## config.mk

```make
export PLATFORM = asap7
export DESIGN_NAME = token_mean_accum
export DESIGN_NICKNAME = d
export VERILOG_FILES = /design/src/rtl/token_mean_accum_pkg.sv /design/src/rtl/token_mean_accum_sat_add.sv /design/src/rtl/token_mean_accum.sv
export SDC_FILE = /design/constraint.sdc
export NUM_CORES = 1
export LEC_CHECK = 0
export BUFFER_PORTS_ARGS = -buffer_cell BUFx3_ASAP7_75t_R
export CAP_MARGIN = 25
export CORE_MARGIN = 2.5
export CORE_UTILIZATION = 39
export CORNER = TC
export DETAILED_ROUTE_END_ITERATION = 8
export GPL_TIMING_DRIVEN = 1
export HOLD_SLACK_MARGIN = 3.0
export PLACE_DENSITY_LB_ADDON = 0.3
export SYNTH_ARGS = -nofsm -noshare
export SYNTH_HDL_FRONTEND = slang
export SYNTH_HIERARCHICAL = 1
export SYNTH_MINIMUM_KEEP_SIZE = 0
export SYNTH_SLANG_ARGS = --single-unit
```

## constraint.sdc

```tcl
# times in ps, capacitances in fF
create_clock -name clk -period 370 [get_ports clk]
set_input_delay 55.5 -clock clk [delete_from_list [all_inputs] [get_ports clk]]
set_output_delay 55.5 -clock clk [all_outputs]
set_load 1 [all_outputs]
```

## src/rtl/token_mean_accum_pkg.sv

```systemverilog
// token_mean_accum_pkg: shared state encoding and default widths for the token mean stage
package token_mean_accum_pkg;
  typedef enum logic [1:0] {ACC, DIV, OUT} mean_state_t;
  localparam int MEAN_DATA_W = 8;
  localparam int MEAN_SUM_W  = 16;
  localparam int MEAN_CNT_W  = 4;
endpackage

```

## src/rtl/token_mean_accum_sat_add.sv

```systemverilog
// token_mean_accum_sat_add: unsigned saturating adder, clamps to all-ones on overflow
//   a, b : W-bit unsigned operands
//   sum  : a+b, or all-ones when the true sum exceeds 2^W-1
//   ovf  : the addition saturated
module token_mean_accum_sat_add #(
  parameter int W = 16
) (
  input  logic [W-1:0] a,
  input  logic [W-1:0] b,
  output logic [W-1:0] sum,
  output logic         ovf
);
  logic [W:0] full;
  assign full = {1'b0, a} + {1'b0, b};
  assign ovf  = full[W];
  assign sum  = full[W] ? '1 : full[W-1:0];
endmodule

```

## src/rtl/token_mean_accum.sv

```systemverilog
// token_mean_accum: per-group running sum/count feeding a combinational divider, mean out on valid/ready
//   clk, rstn                      : clock, asynchronous active-low reset
//   in_data/in_valid/in_last/in_ready : sample stream, in_last closes the group
//   div_up/div_bo/div_en/div_quot  : dividend, divisor, enable to the divider and its quotient
//   out_data/out_sat/out_valid/out_ready : group mean, saturation flag, result handshake
//   TOKEN_MEAN_ROUND_EN            : when defined, adds count/2 to the dividend for round-to-nearest
module token_mean_accum
  import token_mean_accum_pkg::*;
#(
  parameter int DATA_W = MEAN_DATA_W,
  parameter int SUM_W  = MEAN_SUM_W,
  parameter int CNT_W  = MEAN_CNT_W
) (
  input  logic              clk,
  input  logic              rstn,
  input  logic [DATA_W-1:0] in_data,
  input  logic              in_valid,
  input  logic              in_last,
  output logic              in_ready,
  output logic [SUM_W-1:0]  div_up,
  output logic [CNT_W-1:0]  div_bo,
  output logic              div_en,
  input  logic [SUM_W-1:0]  div_quot,
  output logic [SUM_W-1:0]  out_data,
  output logic              out_sat,
  output logic              out_valid,
  input  logic              out_ready
);
  mean_state_t      state_q, state_d;
  logic [SUM_W-1:0] sum_q, sum_d, out_data_q, out_data_d, acc_sum, rnd_sum;
  logic [CNT_W-1:0] count_q, count_d;
  logic             sat_q, sat_d, out_sat_q, out_sat_d, acc_ovf, rnd_ovf;
  token_mean_accum_sat_add #(.W(SUM_W)) u_acc (
    .a(sum_q), .b(SUM_W'(in_data)), .sum(acc_sum), .ovf(acc_ovf)
  );
`ifdef TOKEN_MEAN_ROUND_EN
  token_mean_accum_sat_add #(.W(SUM_W)) u_rnd (
    .a(sum_q), .b(SUM_W'(count_q >> 1)), .sum(rnd_sum), .ovf(rnd_ovf)
  );
`else
  assign rnd_sum = sum_q;
  assign rnd_ovf = 1'b0;
`endif
  always_comb begin
    state_d    = state_q;
    sum_d      = sum_q;
    count_d    = count_q;
    sat_d      = sat_q;
    out_data_d = out_data_q;
    out_sat_d  = out_sat_q;
    case (state_q)
      ACC: if (in_valid) begin
        sum_d   = acc_sum;
        count_d = count_q + 1'b1;
        sat_d   = sat_q | acc_ovf;
        state_d = (in_last || count_d == '1) ? DIV : ACC;
      end
      DIV: begin
        out_data_d = div_quot;
        out_sat_d  = sat_q | rnd_ovf;
        state_d    = OUT;
      end
      OUT: if (out_ready) begin
        sum_d   = '0;
        count_d = '0;
        sat_d   = 1'b0;
        state_d = ACC;
      end
      default: state_d = ACC;
    endcase
  end
  always_ff @(posedge clk or negedge rstn) begin
    if (!rstn) begin
      state_q    <= ACC;
      sum_q      <= '0;
      count_q    <= '0;
      sat_q      <= 1'b0;
      out_data_q <= '0;
      out_sat_q  <= 1'b0;
    end else begin
      state_q    <= state_d;
      sum_q      <= sum_d;
      count_q    <= count_d;
      sat_q      <= sat_d;
      out_data_q <= out_data_d;
      out_sat_q  <= out_sat_d;
    end
  end
  // in_ready is gated by rstn so it reads 0 while reset is held even though the state is ACC
  assign in_ready  = rstn && state_q == ACC;
  assign div_en    = state_q == DIV;
  assign div_up    = div_en ? rnd_sum : '0;
  assign div_bo    = div_en ? count_q : '0;
  assign out_valid = state_q == OUT;
  assign out_data  = out_data_q;
  assign out_sat   = out_sat_q;
endmodule

```

# Word-level counts from Yosys, hierarchy flattened
# Index checks and enable logic that the tools add are counted.
# word_totals
reg_bits	40
# classes
addsub	2
n_eq_ne	5
muxes	16
bitwise	1
n_reduce_logical	6
# op_table
op	count
two-way mux 16 bit	4
case mux 16 bit (2 select lines)	1
adder 16 x 8 -> 17 bit	1
two-way mux 4 bit	3
case mux 4 bit (2 select lines)	1
case mux 2 bit (3 select lines)	1
adder 4 x 1 -> 4 bit, second input constant	1
equality test 4 bit, second input constant	1
two-way mux 2 bit	2
two-way mux 1 bit	3
AND reduction 3 bit	1
equality test 2 x 1 -> 1 bit, second input constant	1
equality test 2 bit, second input constant	1
logical NOT 2 bit	1
inequality test 2 x 1 -> 1 bit, second input constant	1
inequality test 2 bit, second input constant	1
case mux 1 bit (2 select lines)	1
AND reduction 2 bit	1
nonzero test 2 bit	1
logical AND 1 bit	1
logical OR 1 bit	1
OR 1 bit	1

# Logic depth before layout (Yosys ltp)
# Gate-level depths: netlist (run 1).
# depth
depth_word	6
depth_mapped	12
mapped_depth_nobuf	12

# Cells and area by module
# Netlist (run 1), hierarchy kept.
# by_module_without_submodules
mod	instances	cells_per_inst	area_each_um2	seq_area_each_um2
token_mean_accum	1	195	27.833	15.163
token_mean_accum_sat_add	1	133	15.382	0.000

# Worst setup path after synthesis (run 1)
# OpenSTA, ideal clock, no wires.
# synth_path
path_type	register to register
startpoint	reg sum_q[0], in the netlist rnd_sum[0]
endpoint	reg sum_q[13], in the netlist rnd_sum[13]
setup_ps	8.4
t_arrival_ps	358.7
slack_ps	2.9
path_stages_with_launch	12
period_less_slack_ps	367.1
path_cell_list	DFFASRHQNx1 > INVx1 > NAND2x1 > FAx1 > MAJx2 > MAJx2 > AO22x2 > OA21x2 > NOR2x2 > INVx5 > OR4x1 > AO22x2
# synth_via
elab_chain_len	4
# synth_lines
element	line	text
start: declaration	token_mean_accum.sv:30	logic [SUM_W-1:0] sum_q, sum_d, out_data_q, out_data_d, acc_sum, rnd_sum;
start signal: assignment	token_mean_accum.sv:82	sum_q <= sum_d;
adder 16 x 8 -> 17 bit	token_mean_accum_sat_add.sv:14	assign full = {1'b0, a} + {1'b0, b};
via acc_ovf	token_mean_accum.sv:32	logic sat_q, sat_d, out_sat_q, out_sat_d, acc_ovf, rnd_ovf;
two-way mux 16 bit	token_mean_accum_sat_add.sv:16	assign sum = full[W] ? '1 : full[W-1:0];
via acc_sum[13]	token_mean_accum.sv:30	
two-way mux 16 bit	token_mean_accum.sv:52	ACC: if (in_valid) begin
case mux 16 bit (2 select lines)	token_mean_accum.sv:51	case (state_q)
# The timed path passes the listed nets, and every way through them passes these cells. The select of a mux whose other input is x is not followed.
# A chain may end at the register's enable or synchronous reset.

# Worst setup path in the final report (run 1)
# layout_path
startpoint	reg sum_q[0], in the netlist rnd_sum[0]
endpoint	reg sum_q[14], in the netlist rnd_sum[14]
# layout_via
elab_chain_len	4
# layout_lines
element	line
adder 16 x 8 -> 17 bit	token_mean_accum_sat_add.sv:14
two-way mux 16 bit	token_mean_accum_sat_add.sv:16
via acc_sum[14]	token_mean_accum.sv:30
two-way mux 16 bit	token_mean_accum.sv:52
case mux 16 bit (2 select lines)	token_mean_accum.sv:51
# The timed path passes the listed nets, and every way through them passes these cells. The select of a mux whose other input is x is not followed.

==> results_dict.tcl, run 1 <==
set metrics [dict create \
    cts_htree_levels 2 \
    cellPowerDensity_nw_per_um2 15700 \
    fin_worst_skew_ps 6.74 \
    critical_path.startpoint_type "flop" \
    fin_total_pwr_uw 861 \
    multiInputGateArea_um2 24.5 \
    cts_hold_buffers 0 \
    post_route_cells_drive_above_1_share 0.403 \
    cts-root-to-sink-buffers 2 \
    maxSlewHeadroom 0.579 \
    worstHoldStart "in_last" \
    avgViaCountPerCell 6.26 \
    dominantRegCellSynth "DFFASRHQNx1" \
    number_of_buffers_added_by_the_clock_tree_synthesis_step 5 \
    worst_ir_drop_on_vdd_v 0.00543 \
    clk_latency_ps 56 \
    dpl.hpwl_um 813 \
    timing.critical_path.max_delay_family "adder cells" \
    clk_pin_slew_ps 39 \
    critical_path_required_ps 407 \
    timing.rr.end "rnd_sum[14]" \
    cp_num_buf_inv 2 \
    worst-setup-path-type "reg -> reg" \
    layout.cells.most_common "BUFx3" \
    post_cts.repair.setup_buffers 0 \
    rsz0062_at_grt "false" \
    worst-r2r-cell-count 11 \
    route.final.wire_length_um 1010 \
    synth_xor_xnor_area_share 0.0854 \
    clock.fmax_mhz 2800 \
    period_share 0.965 \
    power_leakage_uw 0.0393 \
    cts_resizes 0 \
    synthSimpleGateAreaFrac 0.228 \
    synth_comb_area_leader "simple AND/OR/NAND/NOR gates" \
    synth.cell_area_um2 43.2 \
    timing.critical_path.fanout_max 4 \
    hold_path_depth 2 \
    postRouteAntennaNets 0 \
    clockRootBuffer "BUFx2" \
    wl_per_cell_um 1.86 \
    top_level_ports 69 \
    ys_seq_elements 40 \
    number_of_unique_standard_cell_types_used_by_synthesis 37 \
    synth-compound-area-share 0.206 \
    first_pass_grt_wire_length_um 1600 \
    num_rows 38 \
    core_area_um2 107 \
    layout.cells.most_common_list "BUFx3 (80), INVx1 (47), AND3x1 (43)" \
    place_congestion 0.552 \
    yosysWarningCount 33 \
    synth_area_per_cell_um2 0.132 \
    grt_overflow_total 0 \
    nNetsFinal 493 \
    max_slew.worst_pin.slew_ps 135 \
    fp.dieArea_um2 241 \
    cell_by_cell_trace_of_the_critical_path "INVx1 -> NAND2x1 -> FAx1 -> MAJx2 -> MAJx2 -> AO22x2 -> BUFx3 -> AO211x2 -> XNOR2x2 -> NAND2x1 -> AO22x2" \
    synthAdderAreaFrac 0.0472 \
    timing.reg2reg.setup_slack_ps 13 \
    arrival_worst_endpoint_ps 394 \
    seq_area_frac_synth 0.351 \
    route.detailed.drc 0 \
    setup-tns-final_ps 0 \
    synth_top_cell_area_share 0.351 \
    die_h_um 15.5 \
    post_synth_main_area_contributors "DFFASRHQNx1 (35%), AND3x1 (8.7%), AO21x1 (6.9%)" \
    drt_iter0_drc 118 \
    synth.largest_area_cell "DFFASRHQNx1" \
    io_buffers 68 \
    final-max-slew-violation-count 0 \
    grt_start_max_net_pins 41 \
    finalCriticalPeriod_ps 357 \
    worstReg2RegStart "rnd_sum[0]" \
    hold_path_class "in -> reg" \
    tritoncts_num_sinks 40 \
    syn-instance-count 328 \
    slowest_delay_ps 63 \
    hold_viol_final 0 \
    groute.usage.overall 0.0504 \
    finalSetupViolCount 0 \
    via_count 3378 \
    grt_pass1_vias 3150 \
    antenna-diode-count 0 \
    clock_tree_from_tritoncts "built" \
    ys_async_sr_fraction 1.00 \
    n_fill_cell 591 \
    first_pass_iters 5 \
    timing.critical_path.slowest_stage_cell "DFFASRHQNx1" \
    worstSetupEndpointType "flop" \
    max-cap-violations 0 \
    area.sequential_um2 15.2 \
    worst_hold_path.endpoint "state_q[0]" \
    floorplan.initialDensity 0.402 \
    fp.dieW_um 15.5 \
    area_delta_synth_final_pct 26.7 \
    run_status "completed" \
]
[layer usage]
metal	global-route usage	part of all wire	wire (µm)
M5	0.0157	0.040	40
M2	0.109	0.38	380
M4	0.0195	0.099	100
M7	0	0	0
M6	0	0	0
M3	0.101	0.48	484
[cells in the mapped netlist (2+ instances only)]
cell,instances
AND2x2,22
AND3x1,43
AND4x1,6
AO211x2,3
AO21x1,34
AO22x1,7
AO22x2,11
AO31x2,2
AO32x1,3
BUFx2,8
BUFx3,5
DFFASRHQNx1,40
INVx1,47
INVx2,2
MAJx2,14
NAND2x1,9
NOR3x1,2
OA211x2,3
OA21x2,9
OAI21x1,3
OR2x2,6
OR3x1,10
OR4x1,4
XNOR2x2,7
XOR2x2,16
[stage by stage]
step	worst slack, ps	cell area (µm²)	std cells	hold slack [ps]	utilization
floorplan	2.86	45.9	390	34.3	-
global placement	17.5	53.8	530	69.9	0.501
detailed placement	13.1	53.8	530	69.9	0.501
CTS	7.29	54.6	538	17.1	0.508
global route	4.42	54.8	540	14.0	0.509
finish	12.8	54.8	540	18.3	0.509
[logic make-up after synthesis]
family,after synthesis
flip-flops,40
AND/OR/NAND/NOR,107
buffers and inverters,64
other,2
XOR/XNOR,23
AO/OA/AOI/OAI,77
adder cells (fa/ha/maj),15
[worst register-to-register path, stage by stage (launching register included)]
cell	delay (ps)
DFFASRHQNx1	63
INVx1	17
NAND2x1	17
FAx1	33
MAJx2	33
MAJx2	28
AO22x2	30
BUFx3	22
AO211x2	29
XNOR2x2	35
NAND2x1	10
AO22x2	22
[final cells by class]
type                    instances  area share
repair buffers                 80       0.128
clock inverters                 1     0.00133
multi-input cells             222       0.448
well taps                      76      0.0405
tie cells                      64      0.0511
flip-flops and latches         40       0.277
inverters                      50      0.0415
clock buffers                   7      0.0130
[registers in the layout, summed over array words and instances, names as in the netlist]
register and cells:
out_sat 1, sat_q 1, count_q 4, out_data 16
state_q 2, rnd_sum 16
[power breakdown]
part	total, µW	internal [µW]	switching (µW)
clock network	74.6	32.9	41.7
logic	566	303	263
registers	220	197	23.3
[how the worst max path moves through the flow]
stage / from / endpoint / slack (ps) / depth (start not counted)
global placement: in_data[0] / rnd_sum[14] / 17 / 11
finish: rnd_sum[0] / rnd_sum[14] / 13 / 11
floorplan: rnd_sum[0] / rnd_sum[13] / 3 / 11
detailed placement: in_data[0] / rnd_sum[14] / 13 / 11
CTS: rnd_sum[0] / rnd_sum[14] / 7 / 11
global route: rnd_sum[0] / rnd_sum[14] / 4 / 11
No activity file was read; power rests on OpenSTA's default activity.
==> run 2: changes to the inputs <==
--- a/config.mk
+++ b/config.mk
@@ -7,6 +7,8 @@
 export LEC_CHECK = 0
 export BUFFER_PORTS_ARGS = -buffer_cell BUFx3_ASAP7_75t_R
 export CAP_MARGIN = 25
+export CELL_PAD_IN_SITES_DETAIL_PLACEMENT = 1
+export CELL_PAD_IN_SITES_GLOBAL_PLACEMENT = 1
 export CORE_MARGIN = 2.5
 export CORE_UTILIZATION = 39
 export CORNER = TC
==> results_dict.tcl, run 2 (synthesis results as in run 1) <==
set metrics [dict create \
    groute.usage.overall 0.0516 \
    die_h_um 15.5 \
    clockRootBuffer "BUFx2" \
    via_count 3382 \
    top_level_ports 69 \
    hold_viol_final 0 \
    global_route.usage.m4 0.0174 \
    area_delta_synth_final_pct 26.3 \
    first_pass_iters 2 \
    grt_pass1_vias 3226 \
    final_cell_area_um2 54.6 \
    cell_by_cell_trace_of_the_critical_path "INVx1 -> NAND2x1 -> FAx1 -> MAJx2 -> MAJx2 -> AO22x2 -> OA21x2 -> NOR2x2 -> BUFx3 -> NAND2x1 -> AO22x2" \
    worst-setup-path-type "reg -> reg" \
    place_congestion 0.527 \
    wl_per_cell_um 1.94 \
    grt_start_max_net_pins 41 \
    fp.dieW_um 15.5 \
    finalCriticalPeriod_ps 355 \
    drt_iter0_drc 54 \
    grt_overflow_total 0 \
    layout.cells.most_common "BUFx3" \
    clk_pin_slew_ps 38 \
    fp.dieArea_um2 241 \
    tritoncts_num_sinks 40 \
    dpl.hpwl_um 855 \
    cts_htree_levels 2 \
    number_of_buffers_added_by_the_clock_tree_synthesis_step 5 \
    global_route.usage.m3 0.100 \
    cellPowerDensity_nw_per_um2 15800 \
    timing.critical_path.slowest_stage_cell "DFFASRHQNx1" \
    hold_path_class "in -> reg" \
    critical_path.startpoint_type "flop" \
    worstSetupEndpointType "flop" \
    worst_ir_drop_on_vdd_v 0.00423 \
    max_slew.worst_pin.slew_ps 140 \
    floorplan.initialDensity 0.402 \
    first_pass_grt_wire_length_um 1640 \
    grt_most_used_layer "M2" \
    num_rows 38 \
    route.final.wire_length_um 1040 \
    antenna-diode-count 0 \
    layout.cells.most_common_list "BUFx3 (78), INVx1 (47), AND3x1 (43)" \
    final-max-slew-violation-count 0 \
    maxSlewHeadroom 0.563 \
    placement.setup.worst_slack_ps 8.47 \
    cts-root-to-sink-buffers 2 \
    post_dp_cell_area_um2 53.7 \
    cts_hold_buffers 0 \
    io_buffers 68 \
    route.detailed.drc 0 \
    max-cap-violations 0 \
    post_route_cells_drive_above_1_share 0.400 \
    clock_tree_from_tritoncts "built" \
    period_share 0.959 \
    nNetsFinal 491 \
    avgViaCountPerCell 6.29 \
    fin_ws_ps 15.2 \
    timing.critical_path.fanout_max 6 \
    clk_latency_ps 54 \
    arrival_worst_endpoint_ps 392 \
    run_status "completed" \
    fin_worst_skew_ps 5.00 \
    core_area_um2 107 \
    finalSetupViolCount 0 \
    postRouteAntennaNets 0 \
    critical_path_required_ps 407 \
    power_leakage_uw 0.0391 \
    clock.fmax_mhz 2820 \
    slowest_delay_ps 62 \
    global_route.usage.m2 0.114 \
]
[run 2: changes by cell type in the layout (fill, tap and decap cells not counted), sizes merged]
cell | previous run | this run
BUF | 87 | 85
[run 2: path summary, 6_finish.rpt]
kind	to	slack, ps	cells past startpoint	start
setup / recovery	rnd_sum[12]	15	11	rnd_sum[0]
hold / removal	state_q[0]	16	2	in_last
setup reg to reg	rnd_sum[12]	15	11	rnd_sum[0]
hold reg to reg	out_sat	67	2	sat_q
max in group asynchronous	rnd_sum[1]	304	2	rstn
min in group asynchronous	out_data[11]	22	2	rstn
[run 2: metal layers]
metal / routed length (µm) / vias to the layer above
M7: 0 / -
M6: 0 / 0
M5: 53 / 0
M4: 83 / 42
M3: 486 / 142
M2: 420 / 1876
M1: - / 1322
[run 2: worst max-delay path, delay by kind of cell (launching register included)]
family,cells,cell delay (ps)
adder cells (fa/ha/maj),3,92
AO/OA/AOI/OAI,3,87
flip-flops,1,62
AND/OR/NAND/NOR,3,49
buffers and inverters,2,45
[run 2: final cells by class]
class                   instances  area (µm²)
flip-flops and latches         40        15.2
repair buffers                 78        6.82
tie cells                      64        2.80
fillers                       779        52.9
clock inverters                 1      0.0729
well taps                      76        2.22
inverters                      50        2.29
multi-input cells             222        24.5
clock buffers                   7       0.714
[run 2: per-stage QoR]
| stage | cells | hold slack [ps] | total power (µW) | setup TNS [ps] | util |
|---|---|---|---|---|---|
| after floorplan | 390 | 34.3 | 683 | 0 | - |
| after global placement | 529 | 69.9 | 784 | 0 | 0.500 |
| after detailed placement | 529 | 70.2 | 791 | 0 | 0.500 |
| after CTS | 537 | 14.4 | 864 | 0 | 0.507 |
| after global routing | 538 | 10.7 | 902 | -0.348 | 0.508 |
| final | 538 | 16.5 | 862 | 0 | 0.508 |
[run 2: what timing repair did]
item                       in CTS  in global routing
setup endpoints to repair       0                  5
setup buffers                   0                  1
resized for setup               0                  1
[run 2: report_power, final]
group	internal (µW)	switching, µW
sequential	197	21.5
clock	32.9	41.8
combinational	302	268
total	532	331
==> run 3: changes to the inputs <==
==> constraint.sdc (replaced) <==
# times in ps, capacitances in fF
create_clock -name clk -period 452 [get_ports clk]
set_input_delay 67.8 -clock clk [delete_from_list [all_inputs] [get_ports clk]]
set_output_delay 67.8 -clock clk [all_outputs]
set_load 1 [all_outputs]
==> results_dict.tcl, run 3 (synthesis results as in run 1) <==
set metrics [dict create \
    nNetsFinal 484 \
    top_level_ports 69 \
    first_pass_iters 3 \
    cell_by_cell_trace_of_the_critical_path "INVx1 -> NAND2x1 -> FAx1 -> MAJx2 -> MAJx2 -> AO22x2 -> OA21x2 -> NOR2x2 -> INVx5 -> NAND2x1 -> AO32x1 -> INVx1" \
    cellPowerDensity_nw_per_um2 12800 \
    groute.usage.overall 0.0509 \
    final-max-slew-violation-count 0 \
    critical_path.startpoint_type "flop" \
    power_leakage_uw 0.0381 \
    clock.fmax_mhz 2530 \
    postRouteAntennaNets 0 \
    number_of_buffers_added_by_the_clock_tree_synthesis_step 5 \
    die_h_um 15.5 \
    combinationalPowerShare 0.657 \
    timing.critical_path.fanout_max 7 \
    cts_htree_levels 2 \
    area.sequential_um2 15.2 \
    timing.critical_path.slowest_stage_cell "DFFASRHQNx1" \
    period_share 0.876 \
    grt_start_max_net_pins 42 \
    post_cts.repair.setup_buffers 0 \
    p_sw_uw 267 \
    utilization 0.501 \
    worstSetupEndpointType "flop" \
    fin_worst_skew_ps 4.98 \
    drt_iter0_drc 80 \
    area_delta_synth_final_pct 24.7 \
    worst_ir_drop_on_vdd_v 0.00339 \
    power_report.internal_total_uw 422 \
    n_fill_cell 796 \
    clock_power_share 0.081 \
    post_route_cells_drive_above_1_share 0.391 \
    fp.dieW_um 15.5 \
    maxSlewHeadroom 0.553 \
    setup-tns-final_ps 0 \
    num_rows 38 \
    p_sw_frac 0.387 \
    hold_path_class "in -> async" \
    clockRootBuffer "BUFx2" \
    hold_viol_final 0 \
    worst-setup-path-type "reg -> reg" \
    first_pass_grt_wire_length_um 1620 \
    avgViaCountPerCell 6.14 \
    clk_latency_ps 54 \
    cts-root-to-sink-buffers 2 \
    finalSetupViolCount 0 \
    critical_path_required_ps 490 \
    wl_per_cell_um 1.93 \
    antenna-diode-count 0 \
    fin_total_pwr_uw 689 \
    max_slew.worst_pin.slew_ps 143 \
    fp.dieArea_um2 241 \
    arrival_worst_endpoint_ps 434 \
    slowest_delay_ps 63 \
    final_cell_area_um2 53.9 \
    cts_resizes 0 \
    route.final.wire_length_um 1020 \
    clk_pin_slew_ps 37 \
    layout.cells.most_common_list "BUFx3 (71), INVx1 (47), AND3x1 (43)" \
    power.share.sequential 0.262 \
    route.detailed.drc 0 \
    dpl.hpwl_um 836 \
    rsz0062_at_grt "false" \
    via_count 3261 \
    tritoncts_num_sinks 40 \
    finalCriticalPeriod_ps 396 \
    io_buffers 68 \
    floorplan.initialDensity 0.402 \
    multiInputGateArea_um2 24.5 \
    grt_pass1_vias 3237 \
    cts_hold_buffers 0 \
    post_dp_cell_area_um2 53.2 \
    core_area_um2 107 \
    layout.cells.most_common "BUFx3" \
    run_status "completed" \
    grt_overflow_total 0 \
    place_congestion 0.526 \
    clock_tree_from_tritoncts "built" \
    max-cap-violations 0 \
]
==> run 3: metal layers <==
layer / global-route usage / routed length [µm] / up-vias / part of all wire
M2: 0.111 / 412 / 1784 / 0.40
M1: - / - / 1308 / -
M5: 0.0198 / 46 / 0 / 0.045
M4: 0.0153 / 73 / 39 / 0.071
M6: 0 / 0 / 0 / 0
M3: 0.101 / 490 / 130 / 0.48
M7: 0 / 0 / - / 0
==> run 3: worst paths after layout <==
check                           startpoint           end  slack [ps]  cells past startpoint
worst max-delay path            rnd_sum[0]         sat_q          56                     12
worst min-delay path                  rstn  out_data[11]          21                      1
worst max register to register  rnd_sum[0]         sat_q          56                     12
worst min register to register       sat_q       out_sat          65                      2
max in group asynchronous             rstn    rnd_sum[7]         394                      1
min in group clk                   in_last    state_q[0]          29                      2
==> run 3: worst max-delay path, delay by kind of cell, from the launching register on <==
family / cells / cell delay (ps)
AO/OA/AOI/OAI: 3 / 104
adder cells (fa/ha/maj): 3 / 95
AND/OR/NAND/NOR: 3 / 60
buffers and inverters: 3 / 53
flip-flops: 1 / 63
==> run 3: power by group through the flow <==
stage	Sequential (µW)	Combinational, µW	Clock, µW
after floorplan	180	379	0
after global placement	184	448	0
after detailed placement	185	453	0
after CTS	181	454	57.4
after global routing	183	478	60.4
final	180	453	55.8
==> run 3: stage by stage <==
step | setup slack (ps) | hold slack [ps] | cells
2_1_floorplan | 84.9 | 46.6 | 390
3_3_place_gp | 65.5 | 69.8 | 523
3_5_place_dp | 60.5 | 70.5 | 523
4_1_cts | 54.3 | 23.8 | 531
5_1_grt | 39.4 | 18.1 | 531
6_report | 56.3 | 21.0 | 531
==> run 3: cell type report <==
cell class                 count  share of cell area
clock buffer                   7              0.0114
multi-input combinational    222               0.455
clock inverter                 1             0.00162
tap                           76              0.0411
timing repair buffer          71               0.115
sequential                    40               0.281
tie                           64              0.0519
inverter                      50              0.0422
